[src/rtl/reg_generic_pkg.sv]
// Shared defaults for the generic storage register used across the LX32 core.
package reg_generic_pkg;

    // Default data width when an instantiator does not pass its own (typically XLEN).
    localparam int DefaultWidth = 32;

endpackage

[src/rtl/reg_generic.sv]
// Parameterised edge-triggered storage register with write enable and asynchronous
// active-high reset; data_out is driven straight from the flops.
module reg_generic
    import reg_generic_pkg::*;
#(
    parameter int               WIDTH       = DefaultWidth,
    parameter logic [WIDTH-1:0] RESET_VALUE = '0
) (
    input  logic             clk,
    input  logic             rst,
    input  logic             en,
    input  logic [WIDTH-1:0] data_in,
    output logic [WIDTH-1:0] data_out
);

    if (WIDTH < 1) begin : g_width_check
        $fatal(1, "reg_generic: WIDTH must be at least 1");
    end

    logic [WIDTH-1:0] data_d;
    logic [WIDTH-1:0] data_q;

    always_comb begin
        data_d = data_q;
        if (en) begin
            data_d = data_in;
        end
    end

    // Reset wins over enable because it sits in the sensitivity list and is tested first.
    always_ff @(posedge clk or posedge rst) begin
        if (rst) begin
            data_q <= RESET_VALUE;
        end else begin
            data_q <= data_d;
        end
    end

    assign data_out = data_q;

`ifndef SYNTHESIS
    a_en_known : assert property (@(posedge clk) disable iff (rst) !$isunknown(en))
        else $error("reg_generic: en is X/Z at clock edge");

    a_reset_value : assert property (@(posedge clk) rst |-> (data_out == RESET_VALUE))
        else $error("reg_generic: data_out differs from RESET_VALUE during reset");

    a_hold_stable : assert property (@(posedge clk) disable iff (rst) !en |=> $stable(data_out))
        else $error("reg_generic: data_out changed while en was low");
`endif

endmodule

[config.mk]
export PLATFORM = ihp-sg13g2
export DESIGN_NAME = reg_generic
export DESIGN_NICKNAME = d
export VERILOG_FILES = /design/src/rtl/reg_generic_pkg.sv /design/src/rtl/reg_generic.sv
export SDC_FILE = /design/constraint.sdc
export NUM_CORES = 1
export LEC_CHECK = 0
export BUFFER_PORTS_ARGS = -buffer_cell sg13g2_buf_2
export CAP_MARGIN = 10
export CORE_MARGIN = 18
export CORE_UTILIZATION = 48
export CTS_BUF_LIST = sg13g2_buf_2 sg13g2_buf_4 sg13g2_buf_8
export CTS_CLUSTER_DIAMETER = 120
export CTS_CLUSTER_SIZE = 8
export DETAILED_ROUTE_END_ITERATION = 8
export PLACE_DENSITY_LB_ADDON = 0.12
export SYNTH_ARGS = -nofsm -noshare
export SYNTH_HDL_FRONTEND = slang
export SYNTH_SLANG_ARGS = --single-unit
[constraint.sdc]
create_clock -name clk -period 1.3 [get_ports clk]
set_clock_uncertainty 0.15 [all_clocks]
set_input_delay 0.065 -clock clk [delete_from_list [all_inputs] [get_ports clk]]
set_output_delay 0.065 -clock clk [all_outputs]
set_load 0.01 [all_outputs]
=== After elaboration in Yosys (flattened, before gate mapping) ===
Cells that the tools add are included.

* Register bits after elaboration: 32
* Input port bits: 35
* Output and inout port bits: 32

=== Logic depth before layout (Yosys ltp) ===
Gate-level depths: netlist of the first run.

* Depth in word-level cells: 0
* Gate-level depth with buffers: 3

=== Worst setup path after synthesis of the first run ===
OpenSTA, ideal clock, no wires.

* Path type: input port to flip-flop
* From: in en
* To: reg data_q[0], in the netlist data_out[0]
* Library setup time: 122 ps
* Data arrival time: 338 ps
* Data required time: 1028 ps
* Slack: 690 ps
* Stages: 3
* Path buffers: 2
* Path through: buf_16 > buf_16 > mux2_1

{| class="wikitable"
|+ RTL lines
! what !! RTL line !! source
|-
| from (decl) || reg_generic.sv:11 || <nowiki>input logic en,</nowiki>
|-
| to (signal assigned) || reg_generic.sv:35 || <nowiki>data_q <= data_d;</nowiki>
|-
| to (decl) || reg_generic.sv:21 || <nowiki>logic [WIDTH-1:0] data_q;</nowiki>
|}

No word-level cell between the ends.

=== Worst setup path in the final report of the first run ===
* From: in data_in[0]
* To: reg data_q[0], in the netlist data_out[0]

{| class="wikitable"
|+ RTL lines
! what !! RTL line !! source
|-
| from (decl) || reg_generic.sv:12 || <nowiki>input logic [WIDTH-1:0] data_in,</nowiki>
|}

No word-level cell between the ends.

==> results by group, run 1 <==
Die
  – Die height: around 110 microns
  – Starting Density: 0.497
  – Die Footprint: 0.0112 sq mm
  – Core Box Area: 0.00470 sq mm
  – Taps Inserted: 0
  – Boundary pin count: 67
  – Die W: 106 microns
  – Placement Rows: 18

Synthesis
  – Sequential fraction of the synthesis area: 0.670
  – Synth area leader: dfrbpq_1
  – Commonest cells post-synth: 32 x dfrbpq_1, 30 x mux2_1, 4 x buf_16
  – FF+latch count, synth: 32
  – Netlist cell types: 5
  – Synth Net Count: 104
  – Synth top area share: 0.670
  – Synth Warn #: 1
  – Largest cells by area after synthesis: dfrbpq_1 67%, mux2_1 23%, buf_16 7.8%
  – Mapped cell area: 0.00234 sq mm
  – Main synth FF type: dfrbpq_1
  – Most frequent cell after synthesis: dfrbpq_1
  – Synth Area per Inst: 33.9 sq um
  – Cells after synthesis: 69

Min path
  – Worst hold path type: in2async

Detailed routing
  – Routed WL: 5.00 mm
  – Via count: 880
  – Drt drc: 0
  – Drt first pass iters: 3
  – Avg WL per Cell: between 20 and 30 microns
  – Iteration-0 DRC Markers: 26
  – Average via count per standard cell: 4.81
  – ANT nets after route: 0

Setup path
  – Critical Path Start Type: primary input
  – Reg-to-reg slack, setup: 0.36 ns
  – Worst setup EP type: register
  – Worst-path fanout max: 1
  – Setup CP Type: in2reg
  – CP arrival: 1.00 ns
  – Worst r2r path cells: 2
  – Critical path data required time: 1.27 ns

Clock network
  – CTS tree: done
  – CTS root buf: buf_2
  – Clock tree sinks: 32
  – TritonCTS buffer count: 9
  – Clock buffer depth: 2
  – Clock latency on the worst-skew pair: 0.23 ns
  – Clock-pin slew on the worst setup and hold paths: 0.05 ns
  – H-tree depth: 3

STA
  – Final slew viol count: 0
  – Minimum clock period: 1.02 ns
  – Final setup viols: 0
  – Slew Limit Headroom: 0.912
  – Fin. Hold Viols: 0
  – RSZ-0062 raised after global routing: false
  – Worst Tran Pin Value: 0.221 ns
  – Max-fanout violation count: 0
  – Max Fclk: 0.977 GHz
  – Setup TNS: 0 ns
  – Final worst path period share: 0.787

Power
  – Max IR drop VDD: 9810 uV
  – Lkg Pwr: 113 nW
  – Power per cell area: approximately 600 mW/mm^2

Place
  – DP HPWL: 3.74 mm
  – IO Port Bufs: 66
  – Post-Place Cells: 140
  – GPL Wtd Cong: 0.511

Global route
  – Antenna violations before repair: 0
  – Vias in the first global route: between 1k and 1.5k
  – Largest net degree at the start of global routing: 9
  – Global Route Usage Sum: 0.0687
  – First-pass GRT wire length: 7.83 mm
  – GRT overflow: 0

Flow run
  – Max-Cap Viols: 0

Finish
  – Area Overhead vs Synth: 47.9%
  – Register area: 0.00157 sq mm
  – Final cell count without fillers: 183
  – Area occupied by multi-input gates: slightly below 600 sq um
  – Final #Nets: 220
  – Filler cells: roughly 180
  – Layout cell share with drive strength beyond 1: 0.426
  – Antenna Cells: 0
  – Max FFs per register: 32

Status
  – Status: finished clean
==> per-layer routing <==
metal,vias up,global-route usage,routed length (microns),part of all wire
Metal4,0,0,0,0
Metal5,-,0,0,0
Metal1,496,-,-,-
Metal3,0,0.101,2080,0.42
Metal2,384,0.185,2920,0.58
==> stage by stage <==
step	hold slack, ns	utilization	power [mW]	setup slack [ns]	instance area, sq um
6_report	0.0270	0.736	2.08	0.276	3460
5_1_grt	0.0380	0.736	2.17	0.284	3460
4_1_cts	0.0307	0.736	2.09	0.293	3460
3_5_place_dp	0.106	0.600	1.69	0.412	2820
3_3_place_gp	0.103	0.600	1.68	0.434	2820
2_1_floorplan	0.0441	-	1.58	0.323	2340
==> layout by cell type, fill, tap and decap left out, drive strengths merged <==
master,Yosys,routed
dfrbpq,32,32
mux2,32,32
buf,4,84
inv,1,1
dlygate4sd3,0,34
==> power breakdown <==
part	internal (mW)	total (mW)	switching [mW]
registers	1.41	1.44	0.0323
logic	0.194	0.295	0.101
clock network	0.135	0.343	0.207
==> worst paths after layout <==
path / start / end
worst max-delay path: data_in[0] / data_out[0]
worst min-delay path: rst / data_out[16]
worst max register to register: data_out[0] / data_out[0]
worst min register to register: data_out[2] / data_out[2]
max in group asynchronous: rst / data_out[20]
min in group clk: en / data_out[25]
==> cell type report <==
cell class              instances  share of cell area
clock buffers                   9              0.0236
inverters                       1             0.00157
multi-input cells              32               0.169
flip-flops and latches         32               0.453
repair buffers                109               0.353
==> logic make-up (layout without fill, tap and decap cells) <==
logic type | count (synthesis) | after routing | synth area share
mux | 32 | 32 | 0.250
buf+inv | 5 | 119 | 0.0799
flops | 32 | 32 | 0.670
==> critical path, cell delays in order <==
cell	delay (ns)
dlygate4sd3_1	0.37
buf_2	0.08
mux2_1	0.11
dlygate4sd3_1	0.38
==> timing repair <==
item                                   in CTS  in global routing
setup endpoints to repair                   0                  0
endpoints found under the hold margin      32                  0
setup buffers                               0                  0
hold buffers                               34                  0
gates resized for setup                     0                  0
(Power assumes the default switching activity.)
==> run 2: changes to the inputs <==
==> constraint.sdc (replaced) <==
create_clock -name clk -period 0.95 [get_ports clk]
set_clock_uncertainty 0.15 [all_clocks]
set_input_delay 0.0475 -clock clk [delete_from_list [all_inputs] [get_ports clk]]
set_output_delay 0.0475 -clock clk [all_outputs]
set_load 0.01 [all_outputs]
==> run 2 against run 1 <==
  * Worst hold slack improved by 0.14 ns
  * Setup slack got worse by 0.25 ns
  * Global-route usage fell by 0.42 points
  * Highest routed layer unchanged
==> results by group, run 2 (same netlist as run 1, synthesis figures left out) <==
Finish
  – Area Overhead vs Synth: 51.2%
  – Most common cell after layout, fill and taps aside: buf_2
  – Area occupied by multi-input gates: 584 sq um (unchanged)
  – Commonest non-fill, non-tap cells in the layout: 78 x buf_2, 34 x dlygate4sd3_1, 32 x dfrbpq_1
  – Filler cells: 177 (-3.8%)
  – Final #Nets: 222 (+0.91%)
  – Antenna Cells: 0 (unchanged)
  – Register area: 0.00157 sq mm (unchanged)
  – Layout cell share with drive strength beyond 1: 0.459 (+0.0332)
  – Max FFs per register: 32 (unchanged)

Power
  – Lkg Pwr: 111 nW (-1.7%)
  – Max IR drop VDD: 10600 uV (+8.2%)
  – Power per cell area: 806 mW/mm^2 (+34%)

Die
  – Core Box Area: 0.00470 sq mm (unchanged)
  – Starting Density: 0.497 (unchanged)
  – Placement Rows: 18 (unchanged)
  – Boundary pin count: 67 (unchanged)
  – Die height: 106 microns (unchanged)
  – Die Footprint: 0.0112 sq mm (unchanged)
  – Die W: 106 microns (unchanged)
  – Taps Inserted: 0 (unchanged)

Clock network
  – Clock latency on the worst-skew pair: 0.23 ns (about the same)
  – Clock-pin slew on the worst setup and hold paths: 0.05 ns (about the same)
  – H-tree depth: 3 (unchanged)
  – Clock tree sinks: 32 (unchanged)
  – Postcts setup bufs: 0 (unchanged)
  – TritonCTS buffer count: 9 (unchanged)
  – CTS root buf: buf_2
  – Clock buffer depth: 2 (unchanged)
  – CTS tree: done

Setup path
  – RR Startpoint: data_out[5]
  – Reg-to-reg slack, setup: 0.37 ns (about the same)
  – Worst r2r dst: data_out[5]
  – Worst r2r path cells: 1 (-1)
  – Worst-path fanout max: 8 (+7)
  – Worst setup EP type: register
  – Critical path data required time: 0.92 ns (-0.35 ns)
  – Setup CP Type: in2reg
  – Critical Path Start Type: primary input
  – CP arrival: 0.89 ns (-0.11 ns)

Global route
  – Global Route Usage Sum: 0.0645 (-0.00418)
  – First-pass GRT wire length: 7.29 mm (-6.8%)
  – Vias in the first global route: 1050 (-1.0%)
  – Antenna violations before repair: 0 (unchanged)
  – Largest net degree at the start of global routing: 9 (unchanged)
  – GRT overflow: 0 (unchanged)

Flow run
  – Max-Cap Viols: 0 (unchanged)

STA
  – Fin. Hold Viols: 0 (unchanged)
  – RSZ-0062 raised after global routing: false
  – Final setup viols: 0 (unchanged)
  – Max Fclk: 1.08 GHz
  – Minimum clock period: 0.923 ns
  – Max-fanout violation count: 0 (unchanged)
  – Worst Tran Pin Value: 0.118 ns (-0.103 ns)
  – Final worst path period share: 0.972
  – Worst hold slack: 0.171 ns (+0.144 ns)
  – Slew Limit Headroom: 0.953 (+0.0410)
  – Setup TNS: 0 ns (unchanged)
  – Final slew viol count: 0 (unchanged)

Detailed routing
  – Avg WL per Cell: 26.1 microns (-4.6%)
  – Average via count per standard cell: 4.90 (+1.8%)
  – Iteration-0 DRC Markers: 34 (+31%)
  – Drt first pass iters: 2 (-1)
  – Via count: 906 (+3.0%)
  – Routed WL: 4.82 mm (-3.6%)
  – Drt drc: 0 (unchanged)
  – ANT nets after route: 0 (unchanged)

Min path
  – Hold endpoint: data_out[24]
  – Worst hold path type: reg2reg
  – Hold wc startpoint: data_out[24]
  – Hold Crit Depth: 1

Place
  – IO Port Bufs: 66 (unchanged)
  – GPL Wtd Cong: 0.513 (+0.41%)
  – DP HPWL: 3.55 mm (-5.0%)

Status
  – Status: finished clean
-- run 2: changes by cell type in the layout (fill, tap and decap cells not counted) --
cell / previous run / this run
buf_2: 76 / 78
inv_2: 0 / 1
inv_1: 1 / 0
buf_4: 0 / 1
buf_1: 8 / 4
buf_8: 0 / 3
-- run 2: how the worst max path moves through the flow --
stage | from | end | slack (ns)
floorplan | rst | data_out[0] | 0.30
global route | en | data_out[27] | 0.006
global placement | en | data_out[26] | 0.18
detailed placement | en | data_out[5] | 0.15
finish | en | data_out[27] | 0.03
CTS | en | data_out[5] | 0.03
-- run 2: worst max-delay path: stages --
cell and delay (ns):
dlygate4sd3_1 0.36, buf_2 0.13, buf_2 0.17, mux2_1 0.19
-- run 2: metal layers --
metal,GRT usage,share of wire,up-vias,wire length [microns]
Metal5,0,0,-,0
Metal2,0.175,0.57,407,2770
Metal1,-,-,499,-
Metal3,0.0937,0.43,0,2050
Metal4,0,0,0,0
-- run 2: area by class of cell --
type	instances	area share
clock buffer	9	0.0231
multi-input combinational	32	0.165
sequential	32	0.443
inverter	1	0.00205
timing repair buffer	111	0.366
-- run 2: what timing repair did --
item / CTS / global route
endpoints found under the hold margin: 35 / 0
resized for setup: 0 / 1
setup endpoints to repair: 0 / 1
hold buffers: 34 / 0
-- run 2: power by group --
part	internal, mW	total [mW]	switching (mW)
sequential	1.93	1.97	0.0407
clock	0.185	0.462	0.277
combinational	0.274	0.415	0.140
total	2.39	2.85	0.458
-- run 2: metrics by stage --
| stage | setup slack (ns) | power, mW | instances | util | instance area, sq um |
|---|---|---|---|---|---|
| after floorplan | 0.299 | 2.16 | 69 | - | 2340 |
| after global placement | 0.178 | 2.32 | 142 | 0.616 | 2900 |
| after detailed placement | 0.152 | 2.33 | 142 | 0.616 | 2900 |
| after CTS | 0.0329 | 2.87 | 185 | 0.752 | 3530 |
| after global routing | 0.00600 | 2.96 | 185 | 0.752 | 3540 |
| final | 0.0268 | 2.85 | 185 | 0.752 | 3540 |
==> run 3: changes to the inputs <==
--- a/config.mk
+++ b/config.mk
@@ -6,14 +6,14 @@
 export NUM_CORES = 1
 export LEC_CHECK = 0
 export BUFFER_PORTS_ARGS = -buffer_cell sg13g2_buf_2
-export CAP_MARGIN = 10
+export CAP_MARGIN = 5
 export CORE_MARGIN = 18
 export CORE_UTILIZATION = 48
 export CTS_BUF_LIST = sg13g2_buf_2 sg13g2_buf_4 sg13g2_buf_8
 export CTS_CLUSTER_DIAMETER = 120
 export CTS_CLUSTER_SIZE = 8
 export DETAILED_ROUTE_END_ITERATION = 8
-export PLACE_DENSITY_LB_ADDON = 0.12
+export PLACE_DENSITY = 0.83
 export SYNTH_ARGS = -nofsm -noshare
 export SYNTH_HDL_FRONTEND = slang
 export SYNTH_SLANG_ARGS = --single-unit
==> run 3 against run 2 <==
  * Routed wire length up 8.6%
  * Combinational power down 3%
  * Sequential share of layout area up 0.91 points
  * Global-route usage up 0.38 points
  * Sequential cell count unchanged
  * Worst hold slack worse by 0.14 ns
  * First-iteration DRC count down 38%
  * Cell count down 1.1%
  * Die area unchanged
  * Largest power group unchanged
==> results by group, run 3 (same netlist as run 1, synthesis figures left out) <==
Detailed routing
  – Via count: 917 (+1.2%)
  – DRT Metal2 WL: 3.06 mm (+10%)
  – Drt drc: 0 (unchanged)
  – Drt first pass iters: 3 (+1)
  – Wire length on Metal3: 2.18 mm (+6.1%)
  – DR WL Metal4: 3 microns (+3 microns)
  – ANT nets after route: 0 (unchanged)
  – Avg WL per Cell: 28.6 microns (+9.8%)
  – Routed WL: 5.24 mm (+8.6%)
  – Average via count per standard cell: 5.01 (+2.3%)
  – Iteration-0 DRC Markers: 21 (-38%)

Power
  – Clk network pwr share: 0.163 (about the same)
  – Max IR drop VDD: 6070 uV (-43%)
  – Net Sw Frac: 0.163 (+0.00207)
  – Power per cell area: 820 mW/mm^2 (+1.7%)
  – Lkg Pwr: 115 nW (+3.0%)
  – Psw: 463 uW (+0.99%)
  – Internal power: 2.38 mW (-0.54%)
  – Combinational power share: 0.142 (-0.003)
  – Reg power frac: 0.695 (+0.003)

Clock network
  – Clock latency on the worst-skew pair: 0.23 ns (about the same)
  – Clock tree sinks: 32 (unchanged)
  – CTS tree: done
  – Clock buffer depth: 2 (unchanged)
  – TritonCTS buffer count: 9 (unchanged)
  – CTS root buf: buf_2
  – Clock-pin slew on the worst setup and hold paths: 0.05 ns (about the same)
  – H-tree depth: 3 (unchanged)

Finish
  – Final core utilization: 0.737 (-0.0150)
  – Commonest non-fill, non-tap cells in the layout: 78 x buf_2, 34 x dlygate4sd3_1, 32 x dfrbpq_1
  – Layout cell share with drive strength beyond 1: 0.443 (-0.0168)
  – Register area: 0.00157 sq mm (unchanged)
  – Most common cell after layout, fill and taps aside: buf_2
  – Antenna Cells: 0 (unchanged)
  – Final #Nets: 220 (-0.90%)
  – Max FFs per register: 32 (unchanged)
  – Filler cells: 175 (-1.1%)
  – Area Overhead vs Synth: 48.2%
  – Area occupied by multi-input gates: 584 sq um (unchanged)
  – Final cell count without fillers: 183 (-1.1%)

Flow run
  – Max-Cap Viols: 0 (unchanged)

Setup path
  – Worst setup EP type: async pin
  – Worst-path fanout max: 8 (unchanged)
  – Setup CP Type: in2async
  – Critical Path Start Type: primary input
  – CP arrival: 0.79 ns (-0.10 ns)
  – Critical-path top delay cell: dlygate4sd3_1
  – Reg-to-reg slack, setup: 0.36 ns (about the same)
  – Max stage delay on crit path: 0.36 ns (about the same)
  – CP cell instances: dlygate4sd3_1 -> buf_2 -> inv_2 -> buf_1
  – Critical path data required time: 0.85 ns (-0.07 ns)

Die
  – Core Box Area: 0.00470 sq mm (unchanged)
  – Die Footprint: 0.0112 sq mm (unchanged)
  – Die height: 106 microns (unchanged)
  – Placement Rows: 18 (unchanged)
  – Die W: 106 microns (unchanged)
  – Starting Density: 0.497 (unchanged)
  – Boundary pin count: 67 (unchanged)
  – Taps Inserted: 0 (unchanged)

Min path
  – Worst hold path type: in2reg

STA
  – Worst Tran Pin Value: 0.215 ns (+0.0970 ns)
  – Max Fclk: 1.13 GHz (+4.2%)
  – Final slew viol count: 0 (unchanged)
  – RSZ-0062 raised after global routing: false
  – Minimum clock period: 0.886 ns (-0.0376 ns)
  – Max-fanout violation count: 0 (unchanged)
  – Final worst path period share: 0.932 (-0.0395)
  – Fin. Hold Viols: 0 (unchanged)
  – Setup TNS: 0 ns (unchanged)
  – Slew Limit Headroom: 0.914 (-0.0387)
  – Worst hold slack: 0.0300 ns (-0.141 ns)
  – Final setup viols: 0 (unchanged)

Global route
  – Global Route Usage Sum: 0.0683 (+0.00380)
  – First-pass GRT wire length: 7.80 mm (+7.0%)
  – Vias in the first global route: 1025 (-2.4%)
  – GRT overflow: 0 (unchanged)
  – Antenna violations before repair: 0 (unchanged)
  – Largest net degree at the start of global routing: 9 (unchanged)

Place
  – IO Port Bufs: 66 (unchanged)
  – DP HPWL: 3.78 mm (+6.6%)
  – Post-Place Cells: 140 (-1.4%)
  – GPL Wtd Cong: 0.498 (-3.0%)

Status
  – Status: finished clean
==> run 3: cell count changes in the layout (fill, tap and decap cells not counted), sizes merged <==
cell and change:
buf -2
==> run 3: routing by layer <==
metal   track usage  share of wire
Metal2        0.183           0.58
Metal3        0.101           0.42
Metal4            0        0.00057
Metal5            0              0
==> run 3: path summary, 6_finish.rpt <==
kind / to / start / cells after the start
max: data_out[21] / rst / 4
min: data_out[10] / en / 3
max reg2reg: data_out[12] / data_out[12] / 1
min reg2reg: data_out[31] / data_out[31] / 1
max in group clk: data_out[4] / en / 3
min in group asynchronous: data_out[11] / rst / 3
==> run 3: critical path, delay by kind of cell <==
kind | cells | cell delay, ns
buffers and inverters | 4 | 0.74
==> run 3: metrics by stage <==
stage	total power [mW]	setup WS [ns]	instance area [sq um]
2_1_floorplan	2.16	0.299	2340
3_3_place_gp	2.30	0.106	2830
3_5_place_dp	2.32	0.0739	2830
4_1_cts	2.85	0.0633	3470
5_1_grt	2.94	0.0366	3470
6_report	2.84	0.0644	3470
==> run 3: layout make-up <==
cell class / count / area share
Clock buffer: 9 / 0.0236
Sequential cell: 32 / 0.452
Multi-Input combinational cell: 32 / 0.169
Timing Repair Buffer: 109 / 0.353
Inverter: 1 / 0.00209
==> run 3: power groups by stage <==
stage / Clock, mW / Sequential, mW / Combinational, mW
5_1_grt: 0.525 / 1.98 / 0.433
2_1_floorplan: 0 / 2.02 / 0.148
6_report: 0.463 / 1.98 / 0.404
4_1_cts: 0.468 / 1.98 / 0.406
3_5_place_dp: 0 / 2.00 / 0.320
3_3_place_gp: 0 / 1.99 / 0.312
==> run 3: repair_timing <==
item / 4_1_cts / 5_1_grt
gates resized for setup: 0 / 0
setup buffers: 0 / 0
hold buffers: 34 / 0
hold endpoints to repair: 36 / 0
